--- src/rtl/ahb_burst_master.sv ---
// AHB-Lite burst initiator: accepts one command at a time and issues SINGLE,
// INCR, INCRx and WRAPx transfers with overlapped address and data phases.
module ahb_burst_master #(
  parameter int ADDR_W = 32,
  parameter int DATA_W = 32
) (
  input  logic              HCLK,
  input  logic              HRESET,
  // Command handshake: a command is taken on a rising edge where cmd_valid
  // and cmd_ready are both high; cmd_ready is high only while idle.
  input  logic              cmd_valid,
  output logic              cmd_ready,
  input  logic [ADDR_W-1:0] cmd_addr,
  input  logic              cmd_write,
  input  logic [2:0]        cmd_burst,
  input  logic [2:0]        cmd_size,
  input  logic [4:0]        cmd_len,
  input  logic [DATA_W-1:0] wr_data,
  output logic              wr_pop,
  output logic [DATA_W-1:0] rd_data,
  output logic              rd_valid,
  output logic              done,
  output logic              err,
  output logic [ADDR_W-1:0] HADDR,
  output logic [1:0]        HTRANS,
  output logic [2:0]        HBURST,
  output logic [2:0]        HSIZE,
  output logic              HWRITE,
  output logic [DATA_W-1:0] HWDATA,
  input  logic [DATA_W-1:0] HRDATA,
  input  logic              HREADY,
  input  logic [1:0]        HRESP,
  output logic [2:0]        state_dbg
);

  typedef enum logic [2:0] {
    S_IDLE  = 3'd0,
    S_ADDR  = 3'd1,
    S_BURST = 3'd2,
    S_LAST  = 3'd3,
    S_ERR   = 3'd4
  } state_t;

  localparam logic [1:0] TR_IDLE   = 2'b00;
  localparam logic [1:0] TR_NONSEQ = 2'b10;
  localparam logic [1:0] TR_SEQ    = 2'b11;

  state_t      state;
  logic [4:0]  beats;
  logic [4:0]  issued;

  logic              resp_ok;
  logic              is_wrap;
  logic [ADDR_W-1:0] step;
  logic [ADDR_W-1:0] wrap_mask;
  logic [ADDR_W-1:0] next_addr;

  function automatic logic [4:0] burst_beats(input logic [2:0] b, input logic [4:0] len);
    logic [4:0] n;
    unique case (b)
      3'b000:         n = 5'd1;
      3'b001:         n = (len == 5'd0) ? 5'd1 : len;
      3'b010, 3'b011: n = 5'd4;
      3'b100, 3'b101: n = 5'd8;
      default:        n = 5'd16;
    endcase
    return n;
  endfunction

  assign resp_ok   = (HRESP == 2'b00);
  assign state_dbg = state;

  // Wrapping keeps the upper address bits and lets only the in-block bits roll over.
  always_comb begin
    is_wrap   = 1'b0;
    step      = '0;
    wrap_mask = '0;
    next_addr = '0;
    is_wrap   = !HBURST[0] && (HBURST != 3'b000);
    step      = {{(ADDR_W-1){1'b0}}, 1'b1} << HSIZE;
    wrap_mask = (ADDR_W'(beats) << HSIZE) - {{(ADDR_W-1){1'b0}}, 1'b1};
    if (is_wrap)
      next_addr = (HADDR & ~wrap_mask) | ((HADDR + step) & wrap_mask);
    else
      next_addr = HADDR + step;
  end

  // A write beat is consumed on the edge that ends its address phase.
  assign wr_pop = HWRITE && HREADY &&
                  ((state == S_ADDR) || ((state == S_BURST) && resp_ok));

  always_ff @(posedge HCLK or posedge HRESET) begin
    if (HRESET) begin
      state     <= S_IDLE;
      beats     <= '0;
      issued    <= '0;
      HADDR     <= '0;
      HTRANS    <= TR_IDLE;
      HBURST    <= '0;
      HSIZE     <= '0;
      HWRITE    <= 1'b0;
      HWDATA    <= '0;
      cmd_ready <= 1'b1;
      rd_valid  <= 1'b0;
      rd_data   <= '0;
      done      <= 1'b0;
      err       <= 1'b0;
    end else begin
      rd_valid <= 1'b0;
      done     <= 1'b0;
      err      <= 1'b0;
      unique case (state)
        S_IDLE: begin
          if (cmd_valid && cmd_ready) begin
            HADDR     <= cmd_addr;
            HBURST    <= cmd_burst;
            HSIZE     <= cmd_size;
            HWRITE    <= cmd_write;
            HTRANS    <= TR_NONSEQ;
            beats     <= burst_beats(cmd_burst, cmd_len);
            issued    <= 5'd1;
            cmd_ready <= 1'b0;
            state     <= S_ADDR;
          end
        end
        S_ADDR: begin
          if (HREADY) begin
            if (HWRITE) HWDATA <= wr_data;
            if (issued == beats) begin
              HTRANS <= TR_IDLE;
              state  <= S_LAST;
            end else begin
              HTRANS <= TR_SEQ;
              HADDR  <= next_addr;
              issued <= issued + 5'd1;
              state  <= S_BURST;
            end
          end
        end
        S_BURST: begin
          if (!resp_ok) begin
            // First error cycle: drop the pipelined address immediately.
            HTRANS <= TR_IDLE;
            if (HREADY) begin
              done      <= 1'b1;
              err       <= 1'b1;
              cmd_ready <= 1'b1;
              state     <= S_IDLE;
            end else begin
              state <= S_ERR;
            end
          end else if (HREADY) begin
            if (HWRITE) begin
              HWDATA <= wr_data;
            end else begin
              rd_valid <= 1'b1;
              rd_data  <= HRDATA;
            end
            if (issued == beats) begin
              HTRANS <= TR_IDLE;
              state  <= S_LAST;
            end else begin
              HTRANS <= TR_SEQ;
              HADDR  <= next_addr;
              issued <= issued + 5'd1;
            end
          end
        end
        S_LAST: begin
          if (!resp_ok) begin
            if (HREADY) begin
              done      <= 1'b1;
              err       <= 1'b1;
              cmd_ready <= 1'b1;
              state     <= S_IDLE;
            end else begin
              state <= S_ERR;
            end
          end else if (HREADY) begin
            if (!HWRITE) begin
              rd_valid <= 1'b1;
              rd_data  <= HRDATA;
            end
            done      <= 1'b1;
            cmd_ready <= 1'b1;
            state     <= S_IDLE;
          end
        end
        S_ERR: begin
          if (HREADY) begin
            done      <= 1'b1;
            err       <= 1'b1;
            cmd_ready <= 1'b1;
            state     <= S_IDLE;
          end
        end
        default: state <= S_IDLE;
      endcase
    end
  end

endmodule

--- config.mk ---
export PLATFORM = asap7
export DESIGN_NAME = ahb_burst_master
export DESIGN_NICKNAME = d
export VERILOG_FILES = /design/src/rtl/ahb_burst_master.sv
export SDC_FILE = /design/constraint.sdc
export NUM_CORES = 1
export LEC_CHECK = 0
export ABC_AREA = 1
export BUFFER_PORTS_ARGS = -buffer_cell BUFx2_ASAP7_75t_R
export CAP_MARGIN = 20
export CORE_UTILIZATION = 55
export CORNER = BC
export CTS_CLUSTER_DIAMETER = 50
export DETAILED_ROUTE_END_ITERATION = 7
export GPL_TIMING_DRIVEN = 0
export PLACE_DENSITY = 0.83
export SYNTH_ARGS = -nofsm -noshare
export SYNTH_HDL_FRONTEND = slang
export SYNTH_SLANG_ARGS = --single-unit
--- constraint.sdc ---
# times in ps, capacitances in fF
create_clock -name HCLK -period 390 [get_ports HCLK]
set_input_delay 19.5 -clock HCLK [delete_from_list [all_inputs] [get_ports HCLK]]
set_output_delay 19.5 -clock HCLK [all_outputs]
set_load 3 [all_outputs]
==> summary.md, run 1 <==
| Metric | Value |
|---|---|
| Die Ht | `roughly 17 um` |
| Die width | `16.5 um` |
| Area growth from synthesis to layout | `46.3%` |
| Inserted Clock Buffers | `17` |
| DRT iter0 DRCs | `~260` |
| Clock network fraction of total power | `51.7%` |
| Drt pass-1 iters | `4` |
| Crit path time final | `around 340 ps` |
| Largest cells by area after synthesis | `DFFASRHQNx1 40%, NOR2x1 9.4%, AO21x1 8.3%` |
| Post-Syn Area per Cell | `0.128 um2` |
| Fillers | `869` |
| Reg2reg end | `HADDR[14]` |
| Post-synthesis sequential area ratio | `39.8%` |
| Crit path DAT | `~330 ps` |
| WL M3 | `1.80 mm` |
| Logic pwr share | `11.3%` |
| Ant diodes | `0` |
| DR WL/cell | `2.04 um` |
| First-pass GRT wire length | `roughly 5.4 mm` |
| Area leader, netlist | `DFFASRHQNx1` |
| Worst-margin pin slew | `~100 ps` |
| Hold Path Depth | `4` |
| Total gr overflow | `0` |
| PwrDens | `~5700 mW/mm2` |
| Setup tns final | `0 ps` |
| RSZ-0062 raised after global routing | `no` |
| Area taken by multi-input logic gates | `about 59 um2` |
| Longest Clk Path Bufs | `2` |
| Fin crit share | `approximately nine tenths` |
| Sw frac | `between 20 and 30%` |
| Hold path start | `cmd_addr[8]` |
| Crit-path cells | `INVx1, NOR2x1, AND3x1, INVx1, AND2x2, INVx1, AND3x1, BUFx2, BUFx2, BUFx2` |
| Largest net degree at the start of global routing | `59` |
| Seq pwr share | `between 30% and 40%` |
| Synth async-reset ratio | `100%` |
| Reg2reg setup slack | `59 ps` |
| Post-Place Setup Slack | `69.7 ps` |
| Final instance area | `around 170 um2` |
| CTS root buffer | `BUFx4` |
| R2r startpoint | `state_dbg[2]` |
| Setup bufs post-CTS | `0` |
| Area of the mapped netlist | `116 um2` |
| Vias in the first global route | `between 10,000 and 15,000` |
| Crit path launch type | `register` |
| Wl on M2 | `between 1 and 1.5 mm` |
| Worst r2r path cells | `13` |
| Critical-path top delay cell | `DFFASRHQNx1` |
| Seq cells post-synth | `122` |
| Yosys Warn Count | `1` |
| Synth unique cells | `43` |
| Rows | `53` |
| Total Power | `969 uW` |
| Port bufs | `approximately 230` |
| Fin. max-slew vios | `0` |
| Clock Latency Late Sink | `between 60 and 70 ps` |
| Leakage | `approximately 110 nW` |
| Crit. Startpoint | `state_dbg[2]` |
| Worst rel slew slack | `68.8%` |
| DR vias/cell | `approximately 6.6` |
| Most common cell in the synthesized netlist | `INVx1` |
| CP endpoint kind | `output port` |
| Vias | `around 11,000` |
| Drt drc | `0` |
| Worst stage delay on the critical path | `49 ps` |
| ANT nets after route | `0` |
| Setup violators final | `0` |
| Net Sw Power | `281 uW` |
| DPL Wire Length | `2.15 mm` |
| WS Path Type | `register to output port` |
| Seq. cell area | `46.2 um2` |
| CP Data Required Time | `371 ps` |
| Hold EP | `HADDR[8]` |
| Fmax | `a little under 3000 MHz` |
| Clock skew | `7.80 ps` |
| Top cells by count, synth | `168 x INVx1, 125 x NOR2x1, 122 x DFFASRHQNx1` |
| Layout Nets | `1,707` |
| Final WL | `around 3.5 mm` |
| CTS tree | `done` |
| Final setup margin | `around 45 ps` |
| Int Power | `between 600 and 700 uW` |
| Gr usage total | `roughly 15%` |
| Final hold vios | `0` |
| Routability cong. | `0.573` |
| Status | `finished clean` |
| VDD IR-drop max | `about 3000 uV` |
| Ports | `roughly 230` |
| Initial Util | `between 50% and 60%` |
| Mapped Cells | `around 900` |
| Htree depth | `4` |
| Maxcap violations | `0` |
| Placed Area | `142 um2` |
| Die footprint | `274 um2` |
| Core area | `between 200 and 250 um2` |
| Worst-path clk slew | `about 11 ps` |
| HP Class | `primary input to register` |
| Sinks on the clock net | `roughly 120` |
| Ys flop type | `DFFASRHQNx1` |
| Post-synth top area share | `between 30% and 40%` |
| M4 wire length | `472 um` |
| Critical path peak fanout | `10` |
| Share of cells above drive strength 1 | `44.1%` |
[metal layers]
layer | global-route usage, % | part of all wire (%)
M5 | 3.92 | 3.5
M2 | 33.6 | 31
M3 | 32.4 | 52
M7 | 0 | 0
M4 | 3.76 | 14
M6 | 0 | 0
[cell families (layout without fill, tap and decap cells)]
group                      Yosys count  count (layout)  synth area share (%)
buffers and inverters              212             787                  9.63
AOI/OAI and AO/OA                  257             257                  23.1
adders and majority gates            1               1                 0.176
and+or+nand+nor                    292             292                  24.1
other                                1             122                0.0376
DFF                                122             122                  39.8
xor gates and xnor gates            23              23                  3.21
[worst max-delay path by stage]
stage                           end  slack, ps  depth (start not counted)
after floorplan           cmd_ready         53                          1
after global placement    cmd_ready        -40                          2
after detailed placement  HADDR[18]         70                         16
after CTS                    wr_pop         50                         10
after global routing         wr_pop         34                         10
final                        wr_pop         45                         10
[critical path: cells and delay by family (launching register included)]
family        cells  cell delay [ps]
buf+inv           6              123
flops             1               49
simple gates      4               85
[state kept, by name (all words and copies together), names as in the netlist, 2 cells and up]
name,cells
rd_data,32
state_dbg,3
HBURST,3
issued,5
HSIZE,3
HWDATA,32
beats,5
HADDR,32
HTRANS,2
[repair_timing]
item / 4_1_cts / 5_1_grt
resized for setup: 0 / 0
hold buffers: 282 / 34
hold endpoints to repair: 142 / 18
[placed cells by master (no fill, tap or decap), types with 5 or more instances in the layout]
cell         Yosys  layout
BUFx2           28     570
INVx1          168     167
NOR2x1         125     125
DFFASRHQNx1    122     122
TIEHIx1          1     122
AO21x1         110     110
OAI21x1         74      74
NAND2x1         63      63
AOI21x1         34      34
AND3x1          28      28
AND2x2          26      26
OA21x2          23      23
BUFx10           0      16
XOR2x2          15      15
NAND3x1         11      11
OR4x1            9       9
AND4x1           7       7
INVx5            1       7
INVx3            1       6
NAND2x2          5       5
XNOR2x2          5       5
NOR2x2           5       5
[cell type report]
cell class | instances | area share, %
multi-input combinational | 573 | 34.5
sequential | 122 | 27.2
timing repair buffer | 544 | 23.6
inverter | 174 | 4.61
tie | 122 | 3.14
buffer | 38 | 1.99
clock buffer | 17 | 1.98
tap | 106 | 1.82
clock inverter | 14 | 1.15
[power by group through the flow]
stage / registers, mW / logic [mW] / clock network, mW
2_1_floorplan: 0.372 / 0.0228 / 0
3_3_place_gp: 0.373 / 0.0528 / 0
3_5_place_dp: 0.367 / 0.0560 / 0
4_1_cts: 0.358 / 0.0982 / 0.498
5_1_grt: 0.358 / 0.113 / 0.517
6_report: 0.358 / 0.109 / 0.501
[per-stage QoR]
stage	hold slack (ps)	util [%]	cells
2_1_floorplan	15.2	-	1029
3_3_place_gp	34.2	68.1	1361
3_5_place_dp	34.3	68.5	1363
4_1_cts	-25.2	81.0	1676
5_1_grt	0.708	82.2	1710
6_report	2.43	82.2	1710
No activity file was read; power rests on OpenSTA's default activity.
==> run 2, diff against run 1 <==
--- a/config.mk
+++ b/config.mk
@@ -8,12 +8,12 @@
 export ABC_AREA = 1
 export BUFFER_PORTS_ARGS = -buffer_cell BUFx2_ASAP7_75t_R
 export CAP_MARGIN = 20
-export CORE_UTILIZATION = 55
+export CORE_UTILIZATION = 52
 export CORNER = BC
 export CTS_CLUSTER_DIAMETER = 50
 export DETAILED_ROUTE_END_ITERATION = 7
 export GPL_TIMING_DRIVEN = 0
-export PLACE_DENSITY = 0.83
+export PLACE_DENSITY = 0.79
 export SYNTH_ARGS = -nofsm -noshare
 export SYNTH_HDL_FRONTEND = slang
 export SYNTH_SLANG_ARGS = --single-unit
==> run 2 against run 1 <==
Compared with the run above: critical path depth unchanged; critical endpoint unchanged; routed wire length shrank 5.0%; non-clock buffer count down 2; count of clock-buffer cells in the layout grew 5; global-route usage decreased by 1.2 points; clock power increased by 13%; sequential cell count unchanged; sequential power about the same; power rose by 6.7%; largest power group unchanged; clock skew fell by 4.0 ps; register-to-register slack better by 2 ps; final area is 0.28% higher.
==> summary.md, run 2 (synthesized netlist as in run 1, its figures left out) <==
| Metric | Value |
|---|---|
| Status | `finished clean` |
| Crit path launch type | `register` |
| Fillers | `1,038 (+19%)` |
| Layout Nets | `1,705 (-0.12%)` |
| Final setup margin | `51.7 ps (+6.65 ps)` |
| Top Registers | `HADDR (32), HWDATA (32), rd_data (32)` |
| Clock skew | `3.79 ps (-4.01 ps)` |
| Setup bufs post-CTS | `0 (unchanged)` |
| CTS root buffer | `BUFx4` |
| Htree depth | `4 (unchanged)` |
| HP Class | `primary input to register` |
| VDD IR-drop max | `2690 uV (-9.8%)` |
| Initial Util | `52.5% (-3.6 points)` |
| Rows | `55 (+3.8%)` |
| ANT nets after route | `0 (unchanged)` |
| Leakage | `113 nW (+0.63%)` |
| Total Power | `1.03 mW (+6.7%)` |
| Worst stage delay on the critical path | `49 ps (about the same)` |
| RSZ-0062 raised after global routing | `no` |
| Maxcap violations | `0 (unchanged)` |
| Seq. cell area | `46.2 um2 (unchanged)` |
| Core area | `221 um2 (+6.9%)` |
| Worst r2r path cells | `13 (unchanged)` |
| Fmax | `2960 MHz (+2.0%)` |
| WS Path Type | `register to output port` |
| CP Data Required Time | `371 ps (about the same)` |
| Largest net degree at the start of global routing | `50 (-15%)` |
| WL M3 | `1.63 mm (-9.2%)` |
| Final WL | `3.31 mm (-5.0%)` |
| Most frequent cells in the layout | `568 x BUFx2, 167 x INVx1, 125 x NOR2x1` |
| Vias | `11,000 (-3.0%)` |
| Clock Latency Late Sink | `61 ps (-4 ps)` |
| DRT iter0 DRCs | `222 (-14%)` |
| Inserted Clock Buffers | `17 (unchanged)` |
| Ant diodes | `0 (unchanged)` |
| Longest Clk Path Bufs | `2 (unchanged)` |
| R2r startpoint | `state_dbg[2]` |
| Die Ht | `17.0 um (+2.5%)` |
| Commonest non-fill, non-tap cell in the layout | `BUFx2` |
| Sinks on the clock net | `122 (unchanged)` |
| DR vias/cell | `6.40 (-3.1%)` |
| Setup crit end | `wr_pop` |
| Seq pwr share | `34.7% (-2.3 points)` |
| Reg2reg setup slack | `62 ps (+2 ps)` |
| Logic pwr share | `10.5% (-0.8 points)` |
| Die width | `17.0 um (+2.5%)` |
| M4 wire length | `477 um (+1.1%)` |
| Crit path DAT | `319 ps (-7 ps)` |
| Sw frac | `26.1% (-2.9 points)` |
| Crit. Startpoint | `state_dbg[2]` |
| Worst rel slew slack | `64.7% (-4.1 points)` |
| Total gr overflow | `0 (unchanged)` |
| Ports | `227 (unchanged)` |
| Hold_ws | `2.96 ps (+0.539 ps)` |
| DR WL/cell | `1.93 um (-5.1%)` |
| Die footprint | `287 um2 (+5.1%)` |
| Drt drc | `0 (unchanged)` |
| Share of cells above drive strength 1 | `44.0% (-0.070 points)` |
| Setup violators final | `0 (unchanged)` |
| Routability cong. | `0.565 (-1.4%)` |
| CP endpoint kind | `output port` |
| Critical path peak fanout | `10 (unchanged)` |
| Crit-path cells | `INVx1, NOR2x1, AND3x1, INVx1, AND2x2, INVx1, AND3x1, BUFx2, BUFx2, BUFx2` |
| Drt pass-1 iters | `6 (+2)` |
| Port bufs | `226 (unchanged)` |
| Crit path time final | `338 ps (-6.65 ps)` |
| First-pass GRT wire length | `5.13 mm (-4.8%)` |
| Int Power | `763 uW (+11%)` |
| PwrDens | `6060 mW/mm2 (+6.4%)` |
| Worst-path clk slew | `11 ps (about the same)` |
| Net Sw Power | `270 uW (-4.0%)` |
| Worst-margin pin slew | `113 ps (+13.1 ps)` |
| Fin. max-slew vios | `0 (unchanged)` |
| CTS tree | `done` |
| DR top layer | `M5` |
| Area taken by multi-input logic gates | `58.8 um2 (unchanged)` |
| Fin crit share | `86.7% (-1.7 points)` |
| Vias in the first global route | `10,200 (-2.5%)` |
| Clock network fraction of total power | `54.8% (+3.1 points)` |
| Area growth from synthesis to layout | `46.8%` |
| Reg2reg end | `HADDR[14]` |
| Critical-path top delay cell | `DFFASRHQNx1` |
| Gr usage total | `13.9% (-1.2 points)` |
| Final hold vios | `0 (unchanged)` |
| Post-Place Setup Slack | `68.1 ps (-1.64 ps)` |
| Wl on M2 | `1.07 mm (-1.7%)` |
| DPL Wire Length | `2.18 mm (+1.3%)` |
==> run 2: changes by cell type in the layout (fill, tap and decap cells not counted), sizes merged <==
cell     delta
INV         -4
BUF         +3
CKINVDC     -1
==> run 2: metrics by stage <==
stage	TNS [ps]	utilization, %	instances	instance area [um2]
floorplan	0	-	1029	122
global placement	-39.6	63.8	1365	141
detailed placement	0	64.1	1367	142
CTS	0	76.0	1679	168
global route	0	77.1	1712	171
finish	0	77.1	1712	171
==> run 2: cell type report <==
| cell class | count | share of cell area, % |
|---|---|---|
| Multi-Input combinational cell | 573 | 34.4 |
| Inverter | 174 | 4.60 |
| Clock inverter | 9 | 0.760 |
| Clock buffer | 22 | 2.66 |
| Sequential cell | 122 | 27.1 |
| Buffer | 38 | 1.98 |
| Timing Repair Buffer | 542 | 23.4 |
| Tie cell | 122 | 3.13 |
| Tap cell | 110 | 1.88 |
==> run 2: worst max-delay path, delay by kind of cell (launching register included) <==
family                 cells  cell delay, ps
flip-flops                 1              49
buffers and inverters      6             122
AND/OR/NAND/NOR            4              84
==> run 2: power by group through the flow <==
stage / clock network (mW) / registers, mW / logic, mW
2_1_floorplan: 0 / 0.372 / 0.0228
3_3_place_gp: 0 / 0.373 / 0.0530
3_5_place_dp: 0 / 0.367 / 0.0562
4_1_cts: 0.567 / 0.359 / 0.0982
5_1_grt: 0.586 / 0.358 / 0.113
6_report: 0.566 / 0.358 / 0.108
==> run 2: timing repair <==
action / CTS / global route
endpoints found under the setup margin: 0 / 0
gates resized for setup: 0 / 0
hold endpoints to repair: 144 / 18
hold buffers: 281 / 33
==> run 2: metal layers <==
metal | vias up | track usage, %
M1 | 4122 | -
M2 | 5703 | 31.6
M3 | 989 | 28.8
M4 | 139 | 3.64
M5 | 0 | 3.86
M6 | 0 | 0
M7 | - | 0
==> run 2: how the worst min path moves through the flow <==
stage | from | endpoint | slack [ps] | depth (start not counted)
after floorplan | HREADY | state_dbg[2] | 15 | 1
after global placement | HRDATA[4] | rd_data[4] | 34 | 2
after detailed placement | wr_data[7] | HWDATA[7] | 34 | 2
after CTS | cmd_len[3] | beats[3] | -25 | 3
after global routing | cmd_addr[8] | HADDR[8] | 1 | 4
final | cmd_addr[6] | HADDR[6] | 3 | 4
==> run 3, diff against run 2 <==
--- a/config.mk
+++ b/config.mk
@@ -8,12 +8,13 @@
 export ABC_AREA = 1
 export BUFFER_PORTS_ARGS = -buffer_cell BUFx2_ASAP7_75t_R
 export CAP_MARGIN = 20
-export CORE_UTILIZATION = 52
+export CORE_MARGIN = 1
+export CORE_UTILIZATION = 35
 export CORNER = BC
 export CTS_CLUSTER_DIAMETER = 50
 export DETAILED_ROUTE_END_ITERATION = 7
 export GPL_TIMING_DRIVEN = 0
-export PLACE_DENSITY = 0.79
+export PLACE_DENSITY = 0.58
 export SYNTH_ARGS = -nofsm -noshare
 export SYNTH_HDL_FRONTEND = slang
 export SYNTH_SLANG_ARGS = --single-unit
==> run 3 against run 2 <==
Compared with the run above: hold slack got worse by 2.1 ps; clock skew increased by 1.5 ps; sequential cell count unchanged; global-route usage decreased by 4.3 points.
==> summary.md, run 3 (synthesized netlist as in run 1, its figures left out) <==
| Metric | Value |
|---|---|
| ANT nets after route | `0 (unchanged)` |
| Critical path peak fanout | `10 (unchanged)` |
| Die footprint | `409 um2 (+42%)` |
| Total gr overflow | `0 (unchanged)` |
| Share of cells above drive strength 1 | `44.0% (about the same)` |
| Worst stage delay on the critical path | `50 ps (about the same)` |
| Clock Latency Late Sink | `63 ps (+2 ps)` |
| Fin. max-slew vios | `0 (unchanged)` |
| CP Data Required Time | `371 ps (about the same)` |
| DR top layer | `M5` |
| Crit-path cells | `INVx1, OR3x1, AND2x2, INVx1, AND3x1, BUFx2, BUFx2, BUFx2` |
| Gr usage total | `9.62% (-4.3 points)` |
| Layout Nets | `1,705 (unchanged)` |
| Clock skew | `5.33 ps (+1.54 ps)` |
| Final WL | `3.23 mm (-2.5%)` |
| Crit path DAT | `325 ps (+6 ps)` |
| Fmax | `2900 MHz (-1.8%)` |
| Drt pass-1 iters | `6 (unchanged)` |
| Ports | `227 (unchanged)` |
| Setup tns final | `0 ps (unchanged)` |
| RSZ-0062 raised after global routing | `no` |
| Routability cong. | `0.578 (+2.4%)` |
| Critical-path top delay cell | `DFFASRHQNx1` |
| Fin crit share | `88.3% (+1.6 points)` |
| Setup violators final | `0 (unchanged)` |
| Core area | `329 um2 (+49%)` |
| Vias | `10,500 (-3.8%)` |
| Worst-margin pin slew | `148 ps (+34.6 ps)` |
| WL M3 | `1.54 mm (-5.6%)` |
| CTS root buffer | `BUFx4` |
| Vias in the first global route | `10,100 (-1.1%)` |
| DPL Wire Length | `2.37 mm (+9.0%)` |
| CP endpoint kind | `output port` |
| Die Ht | `20.2 um (+19%)` |
| Status | `finished clean` |
| VDD IR-drop max | `3370 uV (+25%)` |
| Drt drc | `0 (unchanged)` |
| First-pass GRT wire length | `5.05 mm (-1.5%)` |
| Worst-path clk slew | `11 ps (about the same)` |
| Crit path time final | `345 ps (+6.24 ps)` |
| PwrDens | `5760 mW/mm2 (-4.8%)` |
| WS Path Type | `register to output port` |
| Maxcap violations | `0 (unchanged)` |
| DRT iter0 DRCs | `159 (-28%)` |
| Crit path launch type | `register` |
| Port bufs | `226 (unchanged)` |
| Commonest non-fill, non-tap cell in the layout | `BUFx2` |
| Largest net degree at the start of global routing | `51 (+2.0%)` |
| Top Registers | `HADDR (32), HWDATA (32), rd_data (32)` |
| DR vias/cell | `6.07 (-5.2%)` |
| DR WL/cell | `1.86 um (-3.9%)` |
| Rows | `67 (+22%)` |
| Longest Clk Path Bufs | `2 (unchanged)` |
| Initial Util | `35.3% (-17 points)` |
| Die width | `20.2 um (+19%)` |
| Final hold vios | `0 (unchanged)` |
| Setup bufs post-CTS | `0 (unchanged)` |
| HP Class | `primary input to async pin` |
| Area growth from synthesis to layout | `46.8% (about the same)` |
| Sinks on the clock net | `122 (unchanged)` |
| Wl on M2 | `1.27 mm (+18%)` |
| Most used cell, CP | `BUFx2` |
| M4 wire length | `305 um (-36%)` |
| Htree depth | `4 (unchanged)` |
| CTS tree | `done` |
| Worst rel slew slack | `53.9% (-11 points)` |
| Ant diodes | `0 (unchanged)` |
| Leakage | `113 nW (-0.51%)` |
| Inserted Clock Buffers | `17 (unchanged)` |
| Hold_ws | `0.841 ps (-2.12 ps)` |
| Most frequent cells in the layout | `568 x BUFx2, 167 x INVx1, 125 x NOR2x1` |
==> run 3: path summary, 6_finish.rpt <==
kind	from	end	slack, ps	depth (start not counted)
max	state_dbg[1]	wr_pop	45	8
min	HRESET	rd_data[21]	0.8	4
max reg2reg	beats[4]	HADDR[23]	60	13
min reg2reg	HADDR[7]	HADDR[7]	45	1
max in group asynchronous	HRESET	cmd_ready	297	5
min in group HCLK	cmd_burst[0]	HBURST[0]	3	4
==> run 3: area by class of cell <==
type / instances / area [um2]
clock inverter: 12 / 1.27
sequential: 122 / 46.2
tap: 134 / 3.91
clock buffer: 20 / 3.89
fill: 1853 / 159
timing repair buffer: 542 / 40.0
multi-input combinational: 573 / 58.8
buffer: 38 / 3.38
inverter: 174 / 7.84
tie: 122 / 5.34
==> run 3: worst max-delay path: cells and delay by family (launching register included) <==
kind | cells | cell delay [ps]
simple gates | 3 | 90
flops | 1 | 50
buf+inv | 5 | 114
==> run 3: metrics by stage <==
| stage | cell area (um2) | instances | utilization, % | worst slack [ps] | power [mW] |
|---|---|---|---|---|---|
| after global routing | 171 | 1737 | 51.8 | 30.3 | 1.01 |
| after floorplan | 122 | 1029 | - | 52.7 | 0.394 |
| after CTS | 169 | 1710 | 51.2 | 42.4 | 0.987 |
| final | 171 | 1737 | 51.8 | 45.5 | 0.983 |
| after global placement | 142 | 1389 | 43.1 | -62.2 | 0.428 |
| after detailed placement | 143 | 1391 | 43.3 | 66.2 | 0.424 |
==> run 3: what timing repair did <==
item | 4_1_cts | 5_1_grt
hold buffers | 287 | 27
hold endpoints to repair | 161 | 63
resized for setup | 0 | 0
==> run 3: power breakdown <==
| group | internal, mW | switching [mW] |
|---|---|---|
| sequential | 0.359 | 0 |
| clock | 0.295 | 0.223 |
| combinational | 0.0611 | 0.0452 |
| total | 0.715 | 0.268 |
==> run 3: routing by layer <==
metal  track usage [%]  vias to the layer above
M4                2.53                      119
M3                19.4                      587
M2                22.4                     5709
M5                2.54                        0
M1                   -                     4123
M7                   0                        -
M6                   0                        0
